### src/rtl/prio_enc_pkg.sv
// Shared types and helpers for the priority request encoder.
package prio_enc_pkg;

    // Output stage: EMPTY has nothing to offer, HOLD presents out_idx.
    typedef enum logic {
        ST_EMPTY = 1'b0,
        ST_HOLD  = 1'b1
    } enc_state_e;

    // Index width for n request lines; never narrower than one bit.
    function automatic int unsigned idx_width(input int unsigned n);
        return (n < 2) ? 1 : $clog2(n);
    endfunction

endpackage

### src/rtl/prio_pick.sv
// Combinational picker: searches cand downward from start, wrapping 0 -> N-1,
// and returns the first set index.
module prio_pick
    import prio_enc_pkg::*;
#(
    parameter  int unsigned N  = 8,
    localparam int unsigned IW = idx_width(N)
) (
    input  logic [N-1:0]  cand,
    input  logic [IW-1:0] start,
    output logic [IW-1:0] idx,
    output logic          found
);

    // Descending circular scan; the first hit wins.
    always_comb begin
        int unsigned pos;
        idx   = '0;
        found = 1'b0;
        for (int unsigned k = 0; k < N; k++) begin
            pos = ((int'(start) % N) + N - k) % N;
            if (!found && cand[pos]) begin
                found = 1'b1;
                idx   = IW'(pos);
            end
        end
    end

endmodule

### src/rtl/prio_req_encoder.sv
// Priority request encoder with a one-entry output stage, a pending set and
// a saturating drop counter. Define PRIO_ENC_RR_EN for round-robin selection;
// otherwise selection is fixed priority (highest index wins).
module prio_req_encoder
    import prio_enc_pkg::*;
#(
    parameter  int unsigned N     = 8,
    parameter  int unsigned CNT_W = 8,
    localparam int unsigned IW    = idx_width(N)
) (
    input  logic             clk,
    input  logic             rst_n,
    input  logic [N-1:0]     req,
    output logic             out_valid,
    input  logic             out_ready,
    output logic [IW-1:0]    out_idx,
    output logic [N-1:0]     pend,
    output logic [CNT_W-1:0] drop_cnt
);

    enc_state_e       state_q, state_d;
    logic [IW-1:0]    idx_q, idx_d;
    logic [N-1:0]     pend_q, pend_d;
    logic [CNT_W-1:0] drop_q, drop_d;

    logic [N-1:0]     cand;
    logic             load;
    logic [IW-1:0]    start;
    logic [IW-1:0]    pick_idx;
    logic             pick_found;
    logic             grant;
    logic [N-1:0]     grant_mask;
    logic             drop_hit;

`ifdef PRIO_ENC_RR_EN
    logic [IW-1:0]    rr_ptr_q, rr_ptr_d;
    assign start = rr_ptr_q;
`else
    assign start = IW'(N - 1);
`endif

    prio_pick #(
        .N (N)
    ) u_pick (
        .cand  (cand),
        .start (start),
        .idx   (pick_idx),
        .found (pick_found)
    );

    // Candidate set, load slot and grant decode.
    always_comb begin
        cand       = pend_q | req;
        load       = (state_q == ST_EMPTY) || out_ready;
        grant      = load && pick_found;
        grant_mask = grant ? ({{(N-1){1'b0}}, 1'b1} << pick_idx) : '0;
    end

    // FSM state register.
    always_ff @(posedge clk or negedge rst_n) begin
        if (!rst_n) begin
            state_q <= ST_EMPTY;
        end else begin
            state_q <= state_d;
        end
    end

    // FSM next state: a load slot refills or empties the stage, else it holds.
    always_comb begin
        state_d = state_q;
        if (load) begin
            state_d = pick_found ? ST_HOLD : ST_EMPTY;
        end
    end

    // FSM outputs.
    always_comb begin
        out_valid = (state_q == ST_HOLD);
    end

    // Datapath next state: index, pending set, drop counter.
    always_comb begin
        idx_d = grant ? pick_idx : idx_q;
        // A req on the granted line is absorbed by the grant itself.
        pend_d = load ? (cand & ~grant_mask) : (pend_q | req);
        // A request landing on an already-pending, ungranted line is merged.
        drop_hit = |(req & pend_q & ~grant_mask);
        drop_d = (drop_hit && (drop_q != '1)) ? drop_q + CNT_W'(1) : drop_q;
    end

    // Datapath registers.
    always_ff @(posedge clk or negedge rst_n) begin
        if (!rst_n) begin
            idx_q  <= '0;
            pend_q <= '0;
            drop_q <= '0;
        end else begin
            idx_q  <= idx_d;
            pend_q <= pend_d;
            drop_q <= drop_d;
        end
    end

`ifdef PRIO_ENC_RR_EN
    // Round-robin pointer: next search starts just below the last grant.
    always_comb begin
        rr_ptr_d = rr_ptr_q;
        if (grant) begin
            rr_ptr_d = (pick_idx == '0) ? IW'(N - 1) : pick_idx - IW'(1);
        end
    end

    // Round-robin pointer register.
    always_ff @(posedge clk or negedge rst_n) begin
        if (!rst_n) begin
            rr_ptr_q <= IW'(N - 1);
        end else begin
            rr_ptr_q <= rr_ptr_d;
        end
    end
`endif

    assign out_idx  = idx_q;
    assign pend     = pend_q;
    assign drop_cnt = drop_q;

endmodule

### config.mk
export PLATFORM = ihp-sg13g2
export DESIGN_NAME = prio_req_encoder
export DESIGN_NICKNAME = d
export VERILOG_FILES = /design/src/rtl/prio_enc_pkg.sv /design/src/rtl/prio_pick.sv /design/src/rtl/prio_req_encoder.sv
export SDC_FILE = /design/constraint.sdc
export NUM_CORES = 1
export LEC_CHECK = 0
export BUFFER_PORTS_ARGS = -buffer_cell sg13g2_buf_4
export CORE_MARGIN = 18
export CORE_UTILIZATION = 47
export DETAILED_ROUTE_END_ITERATION = 10
export PLACE_DENSITY = 0.76
export SYNTH_ARGS = -nofsm -noshare
export SYNTH_HDL_FRONTEND = slang
export SYNTH_SLANG_ARGS = --single-unit
### constraint.sdc
create_clock -name clk -period 1.42 [get_ports clk]
set_clock_uncertainty 0.2 [all_clocks]
set_input_delay 0.142 -clock clk [delete_from_list [all_inputs] [get_ports clk]]
set_output_delay 0.142 -clock clk [all_outputs]
set_load 0.01 [all_outputs]
==> impl_metrics.yaml, run 1 <==
outcome:
  status: "finished, violations left"
  failed_checks: "negative setup slack"
floorplan:
  ioPinCount: 31
  die_h_um: 100
  row_count: 16
  die-width_um: 100
  die_area_um2: 10000
  core_area_um2: 3860
  start_util_pct: 50.0
  tapCellCount: 0
clocking:
  root_buffer: "buf_2"
  clkTransAtPathRegs_ns: 0.07
  ctsHtreeMaxLevel: 2
  cts_made_buffers: 5
  cts.path.max_buffers: 2
  clock-sinks: 20
  clk_latency_ns: 0.19
  cts_tree: "done"
timing:
  worstMarginPinSlew_ns: 0.224
  drv_fanout: 0
  relSlewSlack_pct: 91.1
  tns_ns: -1.48
  slew_violations: 0
  setup_slack_ns: -0.205
  grt_setup_unrepaired: "true"
  finalCritPeriodShare_pct: 114
  fmax_mhz: 615
  final_hold_viol_count: 0
  layout_min_cycle_time_ns: 1.63
  setup_violations: 8
detailed_routing:
  drcViolationCount: 0
  antenna_left: 0
  wl_per_cell_um: 21.2
  dr.pass1.iters: 4
  wirelength_um: 4200
  drtIter0Drc: 103
  vias: 1104
  via_per_inst: 5.58
setup_path:
  critical-path-slowest-cell: "or4_1"
  regToRegEndpoint: "drop_cnt[4]"
  worstSetupPathType: "reg2reg"
  r2r-start: "pend[7]"
  worst-path-buf-inv: 3
  r2r_setup_slack_ns: -0.21
  startpoint: "pend[7]"
  rr_worst_depth: 9
  crit_fanout: 6
  end_kind: "register"
  cp_top_family: "simple AND/OR/NAND/NOR gates"
  required_ns: 1.28
  start_kind: "register"
  arrival_ns: 1.49
  path_cells: "or4_1, buf_1, nor3_2, nand2_1, a221oi_1, buf_4, buf_1, a22oi_1, a22oi_1"
  cp_slowest_stage_delay_ns: 0.23
global_routing:
  first_global_vias: 1136
  grt_max_degree: 9
  antenna_found_initial: 0
  grt_pass1_wl_um: 6910
  grt_util_all_layers_pct: 6.43
  grt_overflow: 0
place:
  gp_routability_congestion: 0.490
  portBuffers: 30
  place_ws_ns: -0.199
  place_area_um2: 2610
  dpl.hpwl_um: 3290
final_layout:
  multi_input_area_um2: 902
  antennaDiodeCount: 0
  fillCellCount: 195
  layout_common_cells: "buf_1 (42), buf_4 (31), dfrbpq_1 (19)"
  final_core_util_pct: 73.1
  postLayoutCellArea_um2: 2820
  layout_commonest_cell: "buf_1"
  nets: 208
  drive_gt1_share_pct: 25.8
  register_area_um2: 982
  area_growth_pct: 46.0
pwr:
  total_power_mw: 1.56
  swShare_pct: 22.7
  p_seq_share_pct: 61.8
  leakage_nw: 81.4
  combPwrFrac_pct: 24.3
  peakVddDrop_v: 0.00367
  power_density_nw_per_um2: 553
  clkPwrFrac_pct: 13.9
  p_sw_mw: 0.354
  power.internal_mw: 1.21
synth:
  seq_area_frac_synth_pct: 50.7
  syn_area_per_cell_um2: 17.0
  syn_area_um2: 1930
  synthesis.instances: 114
  yosys_warnings: 1
  ys_ff_latch: 20
  synth_nets: 125
  synthDistinctLibCells: 25
worst_hold_path:
  hold_end: "pend[5]"
  holdCritPathClass: "in2reg"
  hold_start: "req[5]"
  whs_path_depth: 3
flow_run:
  cap_viol_max_count: 0
## synthesized netlist by cell type, drive strengths merged
cell type / count / area, µm²
or4: 2 / 29.0
xor2: 3 / 43.5
nand3: 1 / 9.07
mux2: 3 / 54.4
a21oi: 8 / 83.5
nor2: 14 / 102
nand2: 11 / 79.8
a21o: 2 / 25.4
nand2b: 3 / 27.2
nor4: 5 / 87.1
a22oi: 5 / 54.2
or2: 3 / 27.2
o21ai: 4 / 36.3
nand4: 3 / 32.7
nor2b: 1 / 9.07
and2: 6 / 54.4
inv: 8 / 43.5
dfrbpq: 20 / 980
xnor2: 1 / 14.5
nor3: 3 / 34.5
buf: 2 / 18.1
a221oi: 6 / 87.1
## timing repair
action | in CTS | in global routing
setup buffers | 4 | 7
resized for setup | 0 | 5
pin swaps | 5 | 6
hold buffers | 2 | 1
hold endpoints to repair | 6 | 1
endpoints found under the setup margin | 8 | 13
## per-stage QoR
stage / hold WS (ns) / cells
5_1_grt: 0.00988 / 198
6_report: 0.00724 / 198
4_1_cts: 0.00168 / 190
3_3_place_gp: 0.0779 / 176
3_5_place_dp: 0.0865 / 176
2_1_floorplan: 0.0390 / 114
## per-layer routing
layer   vias up  routed length, µm  track usage (%)
Metal5        -                  0                0
Metal4        0                159                0
Metal3       29               1820             9.83
Metal2      484               2220             16.7
Metal1      591                  -                -
## how the worst max path moves through the flow
stage          depth (start not counted)     endpoint
5_1_grt                                9  drop_cnt[1]
2_1_floorplan                          7  drop_cnt[1]
6_report                               9  drop_cnt[4]
4_1_cts                                9  drop_cnt[1]
3_5_place_dp                           9  drop_cnt[1]
3_3_place_gp                           9  drop_cnt[1]
## flip-flops by register name, indices dropped and copies added (netlist names)
name	count
out_idx	3
pend	8
out_valid	1
drop_cnt	8
## cell families after synthesis
kind of cell,synth area share (%)
buffers and inverters,3.19
DFF,50.7
xor gates and xnor gates,3.00
muxes,2.82
AOI/OAI and AO/OA,14.8
and+or+nand+nor,25.4
## power groups by stage
| stage | Sequential, mW | Combinational (mW) | Clock, mW |
|---|---|---|---|
| after floorplan | 0.984 | 0.134 | 0 |
| after global placement | 0.970 | 0.363 | 0 |
| after detailed placement | 0.976 | 0.371 | 0 |
| after CTS | 0.965 | 0.378 | 0.222 |
| after global routing | 0.978 | 0.414 | 0.243 |
| final | 0.963 | 0.379 | 0.217 |
## worst min-delay path, stage by stage
cell,delay (ns)
buf_4,0.08
nor2_1,0.06
nor2_1,0.06
## layout make-up
cell class	count	area share, %
multi-input cells	84	32.0
repair buffers	78	29.3
clock buffers	8	2.38
flip-flops and latches	20	34.8
inverters	8	1.54
No activity file was read; power rests on OpenSTA's default activity.
==> inputs of run 2 (changes only) <==
--- a/config.mk
+++ b/config.mk
@@ -8,8 +8,10 @@
 export BUFFER_PORTS_ARGS = -buffer_cell sg13g2_buf_4
 export CORE_MARGIN = 18
 export CORE_UTILIZATION = 47
+export CTS_BUF_LIST = sg13g2_buf_16
 export DETAILED_ROUTE_END_ITERATION = 10
 export PLACE_DENSITY = 0.76
+export REMOVE_ABC_BUFFERS = 1
 export SYNTH_ARGS = -nofsm -noshare
 export SYNTH_HDL_FRONTEND = slang
 export SYNTH_SLANG_ARGS = --single-unit
==> impl_metrics.yaml, run 2 (same netlist as run 1, synthesis figures left out) <==
outcome:
  status: "finished, violations left"
  failed_checks: "negative setup slack"
setup_path:
  cp_slowest_stage_delay_ns: 0.24
  required_ns: 1.24
  crit_fanout: 7
  r2r_setup_slack_ns: -0.15
  critical-path-slowest-cell: "or4_1"
  worst-path-buf-inv: 2
  worstSetupPathType: "reg2reg"
  path_cells: "or4_1, nor3_2, nand2_1, a221oi_1, buf_4, a22oi_1, buf_1, xnor2_1"
  end_kind: "register"
  start_kind: "register"
  arrival_ns: 1.38
  cp_top_family: "simple AND/OR/NAND/NOR gates"
global_routing:
  grt_util_all_layers_pct: 6.76
  antenna_found_initial: 0
  grt_overflow: 0
  grt_pass1_wl_um: 6970
  grt_max_degree: 9
  first_global_vias: 1116
timing:
  whs_ns: 0.0201
  layout_min_cycle_time_ns: 1.57
  worstMarginPinSlew_ns: 0.191
  grt_setup_unrepaired: "true"
  setup_slack_ns: -0.147
  tns_ns: -0.991
  setup_violations: 8
  drv_fanout: 0
  finalCritPeriodShare_pct: 110
  final_hold_viol_count: 0
  relSlewSlack_pct: 92.4
  slew_violations: 0
  fmax_mhz: 638
detailed_routing:
  drtIter0Drc: 116
  wl_per_cell_um: 23.9
  dr.pass1.iters: 4
  antenna_left: 0
  via_per_inst: 5.90
  wirelength_um: 4370
  drcViolationCount: 0
  vias: 1079
worst_hold_path:
  holdCritPathClass: "in2async"
final_layout:
  layout_common_cells: "buf_4 (32), buf_1 (29), dfrbpq_1 (19)"
  layout_commonest_cell: "buf_4"
  area_growth_pct: 49.6
  drive_gt1_share_pct: 28.4
  antennaDiodeCount: 0
  nets: 196
pwr:
  power_density_nw_per_um2: 707
  peakVddDrop_v: 0.00453
  leakage_nw: 87.0
place:
  gp_routability_congestion: 0.488
  dpl.hpwl_um: 3380
  portBuffers: 30
floorplan:
  die_area_um2: 10000
  core_area_um2: 3860
  ioPinCount: 31
  start_util_pct: 50.0
  row_count: 16
  die-width_um: 100
  die_h_um: 100
  tapCellCount: 0
clocking:
  cts_tree: "done"
  clock-sinks: 20
  ctsHtreeMaxLevel: 2
  root_buffer: "buf_16"
  cts_made_buffers: 5
  cts_hold_buffers: 0
  clkTransAtPathRegs_ns: 0.02
  clk_latency_ns: 0.13
  cts.path.max_buffers: 2
flow_run:
  cap_viol_max_count: 0
-- run 2: worst paths after layout --
path,start,to,cells after the start
worst max-delay path,pend[7],drop_cnt[0],8
worst min-delay path,rst_n,drop_cnt[0],1
worst max register to register,pend[7],drop_cnt[0],8
worst min register to register,drop_cnt[2],drop_cnt[2],1
max in group asynchronous,rst_n,out_idx[0],2
min in group clk,out_ready,pend[7],4
-- run 2: timing repair --
action	in CTS	in global routing
gates resized for setup	0	6
setup buffers	5	4
setup endpoints to repair	8	13
pin swaps	10	14
-- run 2: layer usage --
layer	up-vias	routed length, µm	GRT usage, %
Metal1	566	-	-
Metal4	6	113	0
Metal3	34	1790	9.98
Metal5	-	17	0
Metal2	473	2450	18.1
-- run 2: area by class of cell --
cell class | instances | area, µm²
flip-flops and latches | 20 | 982
fillers | 167 | 971
multi-input cells | 84 | 904
repair buffers | 66 | 735
clock buffers | 5 | 227
inverters | 8 | 43.5
-- run 2: power breakdown --
group          total (mW)  switching, mW  internal, mW
sequential          0.971         0.0768         0.894
clock               0.695          0.184         0.512
combinational       0.377          0.157         0.220
-- run 2: metrics by stage --
| stage | power, mW | instance area, µm² | setup slack (ns) | utilization, % | std cells |
|---|---|---|---|---|---|
| global placement | 1.33 | 2570 | -0.129 | 66.5 | 170 |
| global route | 2.13 | 2890 | -0.256 | 74.9 | 183 |
| floorplan | 1.12 | 1910 | -0.245 | - | 112 |
| CTS | 2.06 | 2850 | -0.132 | 73.7 | 180 |
| finish | 2.04 | 2890 | -0.147 | 74.9 | 183 |
| detailed placement | 1.34 | 2570 | -0.148 | 66.5 | 170 |
==> inputs of run 3 (changes only) <==
--- a/config.mk
+++ b/config.mk
@@ -5,9 +5,11 @@
 export SDC_FILE = /design/constraint.sdc
 export NUM_CORES = 1
 export LEC_CHECK = 0
-export BUFFER_PORTS_ARGS = -buffer_cell sg13g2_buf_4
+export BUFFER_PORTS_ARGS = -buffer_cell sg13g2_buf_2
+export CELL_PAD_IN_SITES_DETAIL_PLACEMENT = 0
+export CELL_PAD_IN_SITES_GLOBAL_PLACEMENT = 1
 export CORE_MARGIN = 18
-export CORE_UTILIZATION = 47
+export CORE_UTILIZATION = 37
 export CTS_BUF_LIST = sg13g2_buf_16
 export DETAILED_ROUTE_END_ITERATION = 10
 export PLACE_DENSITY = 0.76
==> impl_metrics.yaml, run 3 (same netlist as run 1, synthesis figures left out) <==
setup_path:
  crit_fanout: 6
  crit_top_cell: "buf_2"
  arrival_ns: 1.43
  r2r_setup_slack_ns: -0.21
  worstSetupPathType: "reg2reg"
  critical-path-slowest-cell: "dfrbpq_1"
  end_kind: "register"
  start_kind: "register"
  rr_worst_depth: 10
  worst-path-buf-inv: 4
  required_ns: 1.22
  r2r-start: "pend[7]"
  cp_top_family: "buffers and inverters"
  regToRegEndpoint: "drop_cnt[4]"
  cp_slowest_stage_delay_ns: 0.17
  path_cells: "buf_2, nor4_2, nand4_1, buf_2, a21oi_2, a221oi_1, buf_4, buf_2, a22oi_1, a22oi_1"
detailed_routing:
  dr.pass1.iters: 4
  wirelength_um: 4160
  drcViolationCount: 0
  via_per_inst: 5.61
  drtIter0Drc: 51
  vias: 1072
  antenna_left: 0
  wl_per_cell_um: 21.8
worst_hold_path:
  holdCritPathClass: "in2async"
pwr:
  clkPwrFrac_pct: 35.2
  power.internal_mw: 1.57
  p_sw_mw: 0.406
  leakage_nw: 153
  peakVddDrop_v: 0.00754
  swShare_pct: 20.5
  combPwrFrac_pct: 16.2
  p_seq_share_pct: 48.7
  power_density_nw_per_um2: 714
timing:
  relSlewSlack_pct: 90.6
  setup_slack_ns: -0.213
  drv_fanout: 0
  layout_min_cycle_time_ns: 1.63
  final_hold_viol_count: 0
  slew_violations: 0
  fmax_mhz: 612
  finalCritPeriodShare_pct: 115
  setup_violations: 8
  grt_setup_unrepaired: "true"
  worstMarginPinSlew_ns: 0.236
floorplan:
  core_area_um2: 4900
  ioPinCount: 31
  tapCellCount: 0
  row_count: 18
  die-width_um: 108
  start_util_pct: 39.4
  die_area_um2: 11700
  die_h_um: 108
clocking:
  cts_tree: "done"
  root_buffer: "buf_16"
  ctsHtreeMaxLevel: 2
  cts_made_buffers: 5
  clock-sinks: 20
  clk_latency_ns: 0.13
  cts_hold_buffers: 0
  clkTransAtPathRegs_ns: 0.02
  cts.path.max_buffers: 2
final_layout:
  stdcell_count: 191
  nets: 204
  drive_gt1_share_pct: 27.2
  antennaDiodeCount: 0
  postLayoutCellArea_um2: 2770
  layout_common_cells: "buf_1 (37), buf_2 (36), dfrbpq_1 (20)"
  area_growth_pct: 43.2
  layout_commonest_cell: "buf_1"
place:
  post-place-cells: 172
  place_area_um2: 2410
  gp_routability_congestion: 0.485
  dpl.hpwl_um: 3170
  place_ws_ns: -0.194
  portBuffers: 30
global_routing:
  grt_util_all_layers_pct: 5.26
  first_global_vias: 1128
  grt_max_degree: 9
  grt_overflow: 0
  antenna_found_initial: 0
  grt_pass1_wl_um: 6810
outcome:
  status: "finished, violations left"
  failed_checks: "negative setup slack"
flow_run:
  cap_viol_max_count: 0
[run 3: power groups by stage]
stage               Combinational, mW  Sequential [mW]  Clock, mW
floorplan                       0.133            0.983          0
global placement                0.308            0.965          0
detailed placement              0.314            0.968          0
CTS                             0.319            0.964      0.703
global route                    0.353            0.977      0.728
finish                          0.320            0.962      0.695
[run 3: layer usage]
metal	track usage, %	wire length (µm)	up-vias
Metal5	0	0	-
Metal4	0	97	0
Metal3	8.56	1860	23
Metal2	13.0	2200	467
Metal1	-	-	582
[run 3: worst max path at each step]
stage,from,end,slack [ns],cells past startpoint
3_5_place_dp,req[7],drop_cnt[2],-0.19,9
2_1_floorplan,pend[7],drop_cnt[1],-0.25,6
6_report,pend[7],drop_cnt[4],-0.21,10
5_1_grt,pend[7],drop_cnt[1],-0.31,10
3_3_place_gp,req[7],drop_cnt[1],-0.18,9
4_1_cts,pend[7],drop_cnt[5],-0.12,8
[run 3: worst register-to-register path: cells and delay by family, from the launching register on]
family	cells	stage delay, ns
flip-flops	1	0.17
AND/OR/NAND/NOR	2	0.31
buffers and inverters	4	0.42
AO/OA/AOI/OAI	4	0.39
[run 3: repair_timing]
action | 4_1_cts | 5_1_grt
pin swaps | 7 | 10
setup buffers | 7 | 7
endpoints found under the setup margin | 8 | 13
gates resized for setup | 2 | 6
[run 3: layout make-up]
cell class | count | area (µm²)
Fill cell | 267 | 2130
Sequential cell | 20 | 980
Multi-Input combinational cell | 84 | 907
Timing Repair Buffer | 74 | 610
Clock buffer | 5 | 227
Inverter | 8 | 43.5
[run 3: through the flow]
| step | hold WS (ns) | TNS, ns | util [%] | total power, mW |
|---|---|---|---|---|
| 2_1_floorplan | 0.0390 | -1.86 | - | 1.12 |
| 3_3_place_gp | 0.0719 | -1.04 | 49.3 | 1.27 |
| 3_5_place_dp | 0.0823 | -1.02 | 49.3 | 1.28 |
| 4_1_cts | 0.0173 | -0.813 | 55.0 | 1.99 |
| 5_1_grt | 0.0263 | -2.40 | 56.5 | 2.06 |
| 6_report | 0.0189 | -1.43 | 56.5 | 1.98 |
